## src/rtl/pipe_stage_buffer.sv

```systemverilog
// Pipeline stage register with valid/ready handshake, optional two-entry skid storage,
// flush-to-bubble and a saturating bubble-cycle counter. All state changes on the falling edge.
module pipe_stage_buffer #(
  parameter int unsigned       DATA_W    = 32,
  parameter int unsigned       PC_W      = 32,
  parameter logic [DATA_W-1:0] NOP_INSTR = '0,
  parameter bit                SKID      = 1'b1,
  parameter int unsigned       CNT_W     = 16
) (
  input  logic              clock,
  input  logic              reset,
  input  logic              flush,
  input  logic              in_valid,
  output logic              in_ready,
  input  logic [DATA_W-1:0] in_instr,
  input  logic [PC_W-1:0]   in_pc,
  output logic              out_valid,
  input  logic              out_ready,
  output logic [DATA_W-1:0] out_instr,
  output logic [PC_W-1:0]   out_pc,
  output logic [CNT_W-1:0]  bubble_cnt
);

  typedef enum logic [1:0] {StEmpty, StOne, StTwo} state_e;

  state_e              state_q, state_d;
  logic                in_ready_q;
  logic [DATA_W-1:0]   head_instr_q, skid_instr_q;
  logic [PC_W-1:0]     head_pc_q, skid_pc_q;
  logic [CNT_W-1:0]    bubble_cnt_q;
  logic                accept, consume;

  assign accept  = in_valid & in_ready;
  assign consume = out_valid & out_ready;

  // State register
  always_ff @(negedge clock) begin
    if (reset) begin
      state_q    <= StEmpty;
      in_ready_q <= 1'b1;
    end else begin
      state_q    <= state_d;
      in_ready_q <= (state_d != StTwo);
    end
  end

  // Next-state logic; flush overrides any handshake
  always_comb begin
    state_d = state_q;
    case (state_q)
      StEmpty: if (accept) state_d = StOne;
      StOne: begin
        if (accept && !consume && SKID) state_d = StTwo;
        else if (!accept && consume)    state_d = StEmpty;
      end
      StTwo:   if (consume) state_d = StOne;
      default: state_d = StEmpty;
    endcase
    if (flush) state_d = StEmpty;
  end

  // Output logic
  always_comb begin
    out_valid = (state_q != StEmpty);
    in_ready  = SKID ? in_ready_q : (!out_valid | out_ready);
    out_instr = out_valid ? head_instr_q : NOP_INSTR;
    out_pc    = out_valid ? head_pc_q : '0;
  end

  // Payload storage; an input offered together with flush is dropped
  always_ff @(negedge clock) begin
    if (reset) begin
      head_instr_q <= '0;
      head_pc_q    <= '0;
      skid_instr_q <= '0;
      skid_pc_q    <= '0;
    end else if (!flush) begin
      if (state_q == StTwo && consume) begin
        head_instr_q <= skid_instr_q;
        head_pc_q    <= skid_pc_q;
      end else if (accept && (state_q == StEmpty || consume)) begin
        head_instr_q <= in_instr;
        head_pc_q    <= in_pc;
      end
      if (SKID && accept && state_q == StOne && !consume) begin
        skid_instr_q <= in_instr;
        skid_pc_q    <= in_pc;
      end
    end
  end

  always_ff @(negedge clock) begin
    if (reset) begin
      bubble_cnt_q <= '0;
    end else if (!out_valid && bubble_cnt_q != {CNT_W{1'b1}}) begin
      bubble_cnt_q <= bubble_cnt_q + 1'b1;
    end
  end

  assign bubble_cnt = bubble_cnt_q;

endmodule
```

## config.mk

```make
export PLATFORM = ihp-sg13g2
export DESIGN_NAME = pipe_stage_buffer
export DESIGN_NICKNAME = d
export VERILOG_FILES = /design/src/rtl/pipe_stage_buffer.sv
export SDC_FILE = /design/constraint.sdc
export NUM_CORES = 1
export LEC_CHECK = 0
export CAP_MARGIN = 10
export CORE_MARGIN = 25
export CORE_UTILIZATION = 36
export DETAILED_ROUTE_END_ITERATION = 10
export DONT_BUFFER_PORTS = 1
export SLEW_MARGIN = 20
export SYNTH_ARGS = -nofsm -noshare
export SYNTH_HDL_FRONTEND = slang
export SYNTH_SLANG_ARGS = --single-unit
```

## constraint.sdc

```tcl
create_clock -name clock -period 1.9 [get_ports clock]
set_clock_uncertainty 0.2 [all_clocks]
set_input_delay 0.57 -clock clock [delete_from_list [all_inputs] [get_ports clock]]
set_output_delay 0.57 -clock clock [all_outputs]
set_load 0.02 [all_outputs]
```

==> results of run 1 <==
[worst min path at each step]
| stage | from | endpoint | slack (ns) | cells after the start |
|---|---|---|---|---|
| 2_1_floorplan | skid_instr_q[25] | skid_instr_q[25] | 0.07 | 2 |
| 3_3_place_gp | skid_instr_q[12] | skid_instr_q[12] | 0.08 | 2 |
| 3_5_place_dp | skid_instr_q[20] | skid_instr_q[20] | 0.09 | 2 |
| 4_1_cts | skid_pc_q[19] | skid_pc_q[19] | 0.09 | 2 |
| 5_1_grt | skid_instr_q[20] | skid_instr_q[20] | 0.10 | 2 |
| 6_report | skid_instr_q[29] | skid_instr_q[29] | 0.09 | 2 |
[worst max-delay path: stages, from the launching register on]
cell and delay (ns):
dfrbpq_1 0.18, nor2_2 0.12, inv_8 0.05, buf_4 0.10, buf_2 0.09, and2_2 0.11
[cell families (layout without fill, tap and decap cells)]
kind of cell	Yosys count	count (layout)	synth area share, %
simple gates	456	456	28.53
flops	147	147	51.34
buf+inv	94	462	5.601
compound gates	87	87	5.704
mux	67	67	8.666
other cells	1	147	0.05174
xor+xnor	1	1	0.1035
[power by group through the flow]
stage          combinational, uW  clock, uW  sequential (uW)
2_1_floorplan                429        332             4410
3_3_place_gp                 505        332             4430
3_5_place_dp                 512        332             4430
6_report                     857       4480             4400
4_1_cts                      675       4370             4400
5_1_grt                      913       4810             4410
[cell usage in the layout (no fill, tap or decap), types with 2 or more instances in the layout]
| cell type | count |
|---|---|
| inv_1 | 168 |
| nor3_2 | 150 |
| tiehi | 147 |
| nand2_2 | 129 |
| dfrbpq_1 | 129 |
| buf_1 | 104 |
| buf_8 | 92 |
| buf_16 | 76 |
| a21oi_2 | 71 |
| mux2_1 | 67 |
| and2_2 | 64 |
| nor3_1 | 52 |
| dfrbpq_2 | 18 |
| buf_2 | 14 |
| nand4_1 | 9 |
| o21ai_1 | 9 |
| nor2b_1 | 8 |
| buf_4 | 7 |
| nand3_1 | 6 |
| nor2_1 | 6 |
| and2_1 | 6 |
| a21oi_1 | 5 |
| nor2_2 | 4 |
| and4_1 | 4 |
| nor4_2 | 3 |
| and3_1 | 3 |
| nand2_1 | 3 |
| or3_2 | 2 |
| a221oi_1 | 2 |
| or3_1 | 2 |
| nand2b_1 | 2 |
[sequential cells by signal (all words and copies together) (netlist names)]
register / flops
head_instr_q: 32
head_pc_q: 32
skid_instr_q: 32
skid_pc_q: 32
bubble_cnt: 16
state_q: 2
in_ready: 1
[cell type report]
class,instances,area (sq um)
fill,1763,14010
multi-input combinational,611,8099
sequential,147,7234
timing repair buffer,244,5097
clock buffer,49,1504
tie,147,1067
clock inverter,160,870.9
inverter,9,61.69
[through the flow]
step	instances	total power, uW	util, %
4_1_cts	1338	9446	58.75
5_1_grt	1367	10130	63.08
3_5_place_dp	1111	5274	45.43
6_report	1367	9736	63.08
3_3_place_gp	1111	5264	45.43
2_1_floorplan	999	5175	-
[repair_timing]
action | CTS | global route
setup buffers | 19 | 43
setup endpoints to repair | 211 | 211
gates resized for setup | 304 | 173
pin swaps | 171 | 107
[cell usage after synthesis, types with 2 or more instances]
cell,count
and4_1,4
nand2b_1,2
nor2b_1,8
inv_1,9
or3_1,2
nand3_1,6
nor2_1,10
buf_4,8
a21oi_1,76
o21ai_1,9
nor3_1,201
nand2_1,132
nor4_2,3
dfrbpq_1,147
nand4_1,9
a221oi_1,2
and2_1,70
buf_1,52
mux2_1,67
or3_2,2
and3_1,4
buf_2,23
[per-layer routing]
metal   vias up  part of all wire (%)  GRT usage [%]
Metal5        -                     0              0
Metal2     3565                    57          20.41
Metal1     3927                     -              -
Metal4        0                   3.0              0
Metal3      200                    40          11.95
==> out/summary.txt, run 1 <==
Status - finished, violations left
Failing checks - max-fanout violations, negative setup slack
Synthesis-to-layout area growth - 70.63%
Worst-case reg-to-reg path depth - 9
GRT Total Usage - 7.872%
Die X - 247.4 microns
Metal2 wire length - 23000 microns
Max-cap violations - 0
Largest net degree at the start of global routing - 150
CTS H-tree depth - 5
Crit path max fanout - 7
Skew-Pair Late Insertion Delay - 0.41 ns
Drt pass-1 iters - 4
First-pass GRT wire length - 55820 microns
Share of cells above drive strength 1 - 46.31%
Initial Utilization - 36.97%
Initial antenna violation count - 0
RR Startpoint - state_q[0]
Layout Nets - 1425
Dpl ws - -0.8754 ns
Area post-placement - 17240 sq um
Final HPWL DP - 23640 microns
Cell-internal power - 7603 uW
Switch share - 21.90%
Clk slew on worst S/H paths - 0.02 ns
Seq/Total Area, Yosys - 51.34%
Flop pwr share - 45.2%
Root buf cell - buf_8
R2R Setup Slk - 0.24 ns
IO Count - 151
GP Congestion - 0.5234
Final WL - 40310 microns
Die area - 61200 sq um
TritonCTS Buffers - 49
Leak - 1.125 uW
WL Metal3 - 16100 microns
Setup crit end - out_instr[18]
Cell taking the most area after synthesis - dfrbpq_1
YS warnings - 1
Mean area per synthesized cell - 16.44 sq um
Antenna diodes - 0
Vias per cell - 5.627
Core area - 37940 sq um
TritonCTS Sinks - 147
Detail Route Antenna Nets - 0
Synthesized instance count - 853
Crit. Startpoint - state_q[0]
Buffers added on ports - 0
Clock share of power - 46.0%
Tap cells - 0
Congestion Overflow GR - 0
Switch Pwr - 2132 uW
Top_reg_cell synth - dfrbpq_1
Design area - 23930 sq um
Min-Delay Path Class - reg -> reg
Initial DRC Count - 540
Hold Vio Cnt, Final - 0
WL per Instance - 29.49 microns
Worst VDD drop - 7.142 mV
Synth cell types - 29
Drt drc - 0
Max-fanout violation count - 1
Worst path arrival time - 2.01 ns
Final hold slack - 0.09087 ns
Critical Path Sink Type - primary output
Final Max Slew Viols - 0
Slew headroom - 86.21%
RSZ-0062 raised after global routing - yes
Flops & latches, synth - 147
Setup WS post-layout - -0.8838 ns
Critical Setup Path Class - reg -> out
Mapped Area - 14030 sq um
Reg2reg end - head_instr_q[17]
Total negative slack - -100.44 ns
Number of global-route vias before repair - 7700
Hold buffers post-CTS - 0
Row Count - 51
Slew at the pin with the worst max-slew slack - 0.3457 ns
Top-area cell type share of the netlist area - 51.34%
Die height - 247.4 microns
Combinational share of power - 8.8%
Clock Path Buffers - 3
Pwr Density - 406.8 nW/um^2
Via count - 7692
Top post-synthesis cells by area - dfrbpq_1 51%, nor3_1 13%, mux2_1 8.7%
Final setup viols - 211
CTS tree - built
CP Launch Type - register
Metal4 WL - 1211 microns
WP data required - 1.13 ns
(Power assumes the default switching activity.)
==> run 2: changes to the inputs <==
- CELL_PAD_IN_SITES_DETAIL_PLACEMENT: unset -> 1
- CELL_PAD_IN_SITES_GLOBAL_PLACEMENT: unset -> 2
- PLACE_DENSITY_LB_ADDON: unset -> 0.1
==> run 2 against run 1 <==
  * The run still ends with max-fanout violations, negative setup slack unresolved
  * Non-clock buffer count decreased by 40
  * Register-to-register slack worse by 0.02 ns
  * Sequential cell count is the same
  * Global-route usage grew 0.59 points
  * First-iteration DRC count decreased by 15%
  * Sequential power about the same
  * Die area stayed put
  * Final area is 3.8% lower
  * Cell count down 2.9%
  * Utilization fell by 2.4 points
  * Clock power shrank 1%
  * Combinational power decreased by 8.9%
  * Largest cell class unchanged
  * Highest routed layer unchanged
==> out/summary.txt, run 2 (synthesis gave the netlist of run 1 again) <==
Critical Setup Path Class - reg -> out
TritonCTS Buffers - 49
Final setup viols - 211
Commonest cells after routing, fill and taps aside - 168 x inv_1, 153 x nor3_2, 147 x tiehi
Slew at the pin with the worst max-slew slack - 0.3145 ns
Sequential cell area - 7234 sq um
Total negative slack - -101.90 ns
Die X - 247.4 microns
Die height - 247.4 microns
Max-fanout violation count - 1
Footprint of the multi-input gates - 8116 sq um
Detail Route Antenna Nets - 0
Flop pwr share - 45.8%
Critical Path Sink Type - primary output
Number of global-route vias before repair - 7965
CTS tree - built
Status - finished, violations left
Drt drc - 0
Area post-placement - 17010 sq um
CP Launch Type - register
Switch share - 21.44%
Tap cells - 0
CTS H-tree depth - 5
Setup WS post-layout - -0.8688 ns
Congestion Overflow GR - 0
Hold buffers post-CTS - 0
Max-cap violations - 0
Post-layout util - 60.68%
Share of cells above drive strength 1 - 45.44%
WL per Instance - 30.22 microns
Largest net degree at the start of global routing - 150
Final Total Pwr - 9607 uW
Crit path max fanout - 8
Worst VDD drop - 7.935 mV
Design area - 23020 sq um
Leak - 1.014 uW
Hold Vio Cnt, Final - 0
First-pass GRT wire length - 59690 microns
DR top layer - Metal4
Switch Pwr - 2060 uW
WL Metal3 - 16140 microns
Clock share of power - 46.1%
Root buf cell - buf_8
Final Max Slew Viols - 0
TritonCTS Sinks - 147
Drt pass-1 iters - 4
Initial DRC Count - 457
Final WL - 40100 microns
Synthesis-to-layout area growth - 64.13%
Combinational share of power - 8.1%
Skew-Pair Late Insertion Delay - 0.40 ns
Slew headroom - 87.46%
Failing checks - max-fanout violations, negative setup slack
Final hold slack - 0.09302 ns
GP Congestion - 0.5228
Die area - 61200 sq um
IO Count - 151
Vias per cell - 5.558
Via count - 7375
Row Count - 51
Initial antenna violation count - 0
Core area - 37940 sq um
Layout Nets - 1385
Min-Delay Path Class - reg -> reg
Clk slew on worst S/H paths - 0.03 ns
Worst path arrival time - 2.00 ns
Filler cells - 2334
Metal2 wire length - 23320 microns
Final HPWL DP - 26280 microns
RSZ-0062 raised after global routing - yes
Commonest non-fill, non-tap cell in the layout - inv_1
Cell-internal power - 7546 uW
GRT Total Usage - 8.460%
Antenna diodes - 0
WP data required - 1.13 ns
Buffers added on ports - 0
Clock Path Buffers - 3
Initial Utilization - 36.97%
Pwr Density - 417.3 nW/um^2
Metal4 WL - 641 microns
run 2: per-layer routing:
layer	global-route usage (%)	vias to the layer above
Metal2	22.75	3403
Metal1	-	3856
Metal3	12.19	116
Metal4	0.01406	0
Metal5	0	-
run 2: layout make-up:
type / instances / share of cell area, %
inverters: 9 / 0.2679
clock inverters: 160 / 3.783
flip-flops and latches: 147 / 31.42
repair buffers: 204 / 18.11
multi-input cells: 611 / 35.25
clock buffers: 49 / 6.533
tie cells: 147 / 4.634
run 2: power by group through the flow:
| stage | logic [uW] | registers, uW | clock network, uW |
|---|---|---|---|
| global placement | 480 | 4430 | 332 |
| finish | 781 | 4400 | 4430 |
| CTS | 690 | 4400 | 4390 |
| floorplan | 429 | 4410 | 332 |
| global route | 837 | 4400 | 4790 |
| detailed placement | 493 | 4430 | 332 |
run 2: worst max-delay path, stage by stage (launching register included):
cell,delay [ns]
dfrbpq_1,0.18
nor2_2,0.13
inv_8,0.05
buf_8,0.09
buf_8,0.08
and2_2,0.12
run 2: worst paths after layout:
path,start,to,slack [ns],cells after the start
hold / removal,skid_pc_q[5],skid_pc_q[5],0.09,2
setup / recovery,state_q[0],out_pc[2],-0.87,5
setup reg to reg,state_q[0],head_instr_q[18],0.22,10
hold reg to reg,skid_pc_q[5],skid_pc_q[5],0.09,2
run 2: through the flow:
step	setup WS (ns)	std cells
5_1_grt	-0.9480	1327
2_1_floorplan	-0.6015	999
6_report	-0.8688	1327
4_1_cts	-0.8891	1323
3_3_place_gp	-0.7835	1092
3_5_place_dp	-0.8461	1092
run 2: repair_timing:
action	4_1_cts	5_1_grt
gates resized for setup	271	139
setup endpoints to repair	211	212
setup buffers	23	8
pin swaps	113	93
==> run 3: changes to the inputs <==
- MAX_ROUTING_LAYER: unset -> Metal4
==> run 3 against run 2 <==
  * The run still ends with max-fanout violations, negative setup slack unresolved
  * Wire length increased by 0.20%
  * Critical path depth unchanged
  * Cell count did not move
  * Total power about the same
  * First-iteration DRC count decreased by 14%
  * Clock power is essentially flat
  * Non-clock buffer count did not move
  * Final area unchanged
  * Sequential power hardly changed
  * Die area did not move
  * Sequential share of layout area stayed put
  * Utilization stayed put
==> out/summary.txt, run 3 (synthesis gave the netlist of run 1 again) <==
Number of global-route vias before repair - 7998
CTS tree - built
Clock Path Buffers - 3
Crit. path cell count - 5
TritonCTS Buffers - 49
Crit path max fanout - 8
Final hold slack - 0.09358 ns
Share of cells above drive strength 1 - 45.44%
CP Launch Type - register
Pwr Density - 417.5 nW/um^2
DR top layer - Metal4
Delay-heaviest family, CP - simple AND/OR/NAND/NOR gates
WL per Instance - 30.28 microns
Die height - 247.4 microns
Hold Vio Cnt, Final - 0
Final Max Slew Viols - 0
Slew at the pin with the worst max-slew slack - 0.3184 ns
Clk slew on worst S/H paths - 0.03 ns
Vias per cell - 5.563
Drt drc - 0
Final setup viols - 211
Tap cells - 0
First-pass GRT wire length - 60000 microns
Final HPWL DP - 26280 microns
IO Count - 151
Metal2 wire length - 23270 microns
RSZ-0062 raised after global routing - yes
Row Count - 51
Final WL - 40180 microns
Slowest-stage cell, CP - dfrbpq_1
Antenna diodes - 0
CP Buf/Inv Count - 3
CP peak stage delay - 0.19 ns
CTS H-tree depth - 5
Initial Utilization - 36.97%
Min-Delay Path Class - reg -> reg
Core area - 37940 sq um
Die X - 247.4 microns
RR Startpoint - state_q[0]
Setup crit end - out_pc[2]
Hold wc startpoint - skid_pc_q[12]
Crit. Startpoint - state_q[0]
TritonCTS Sinks - 147
Hold buffers post-CTS - 0
Crit path cell chain - nor2_2 -> inv_8 -> buf_8 -> buf_8 -> and2_2
Dpl ws - -0.8461 ns
GRT Total Usage - 11.70%
Die area - 61200 sq um
Slew headroom - 87.30%
Drt pass-1 iters - 4
Commonest non-fill, non-tap cell in the layout - inv_1
Worst-case reg-to-reg path depth - 10
Most frequent CP cell - buf_8
Failing checks - max-fanout violations, negative setup slack
Critical Path Sink Type - primary output
Metal4 WL - 698 microns
Synthesis-to-layout area growth - 64.13%
Initial DRC Count - 391
Reg2reg end - head_instr_q[18]
R2R Setup Slk - 0.23 ns
Post-layout util - 60.68%
Congestion Overflow GR - 0
Worst VDD drop - 7.924 mV
Worst path arrival time - 2.01 ns
Status - finished, violations left
Critical Setup Path Class - reg -> out
WL Metal3 - 16210 microns
Initial antenna violation count - 0
Max-fanout violation count - 1
Leak - 1.014 uW
Layout Nets - 1385
WP data required - 1.13 ns
Root buf cell - buf_8
Via count - 7382
Commonest cells after routing, fill and taps aside - 168 x inv_1, 153 x nor3_2, 147 x tiehi
Setup WS post-layout - -0.8760 ns
Skew-Pair Late Insertion Delay - 0.40 ns
Buffers added on ports - 0
Largest net degree at the start of global routing - 150
GP Congestion - 0.6480
Max-cap violations - 0
Detail Route Antenna Nets - 0
run 3: cell counts in the layout (fill, tap and decap cells not counted):
Identical to the previous run, type by type.
run 3: layout make-up:
type	instances	area, sq um
multi-input cells	611	8116
clock inverters	160	870.9
fillers	2334	14920
tie cells	147	1067
flip-flops and latches	147	7234
inverters	9	61.69
repair buffers	204	4169
clock buffers	49	1504
run 3: what timing repair did:
item,4_1_cts,5_1_grt
pin swaps,113,94
setup buffers,23,8
gates resized for setup,271,139
hold endpoints to repair,0,0
endpoints found under the setup margin,211,212
run 3: metal layers:
metal,up-vias,track usage [%]
Metal5,-,-
Metal2,3409,22.76
Metal1,3864,-
Metal4,0,0.01406
Metal3,109,12.19
run 3: how the worst min path moves through the flow:
stage / end / slack (ns) / cells past startpoint
floorplan: skid_instr_q[25] / 0.07 / 2
global placement: skid_instr_q[16] / 0.09 / 2
detailed placement: skid_pc_q[5] / 0.09 / 2
CTS: skid_pc_q[13] / 0.1 / 2
global route: skid_pc_q[12] / 0.10 / 2
finish: skid_pc_q[12] / 0.09 / 2
run 3: metrics by stage:
stage	TNS [ns]	power (uW)	cell area, sq um	instances
after floorplan	-109.10	5175	16610	999
after global placement	-121.21	5239	17010	1092
after detailed placement	-125.29	5256	17010	1092
after CTS	-95.57	9481	21930	1323
after global routing	-113.08	10030	23020	1327
final	-101.41	9612	23020	1327
run 3: worst min-delay path: cells and delay by family, from the launching register on:
family	cells	cell delay, ns
DFF	1	0.18
and+or+nand+nor	1	0.04
AOI/OAI and AO/OA	1	0.04
run 3: where the power goes:
group	switching, uW	internal, uW	total, uW
logic	348	432	781
registers	48.6	4350	4400
clock network	1670	2760	4430
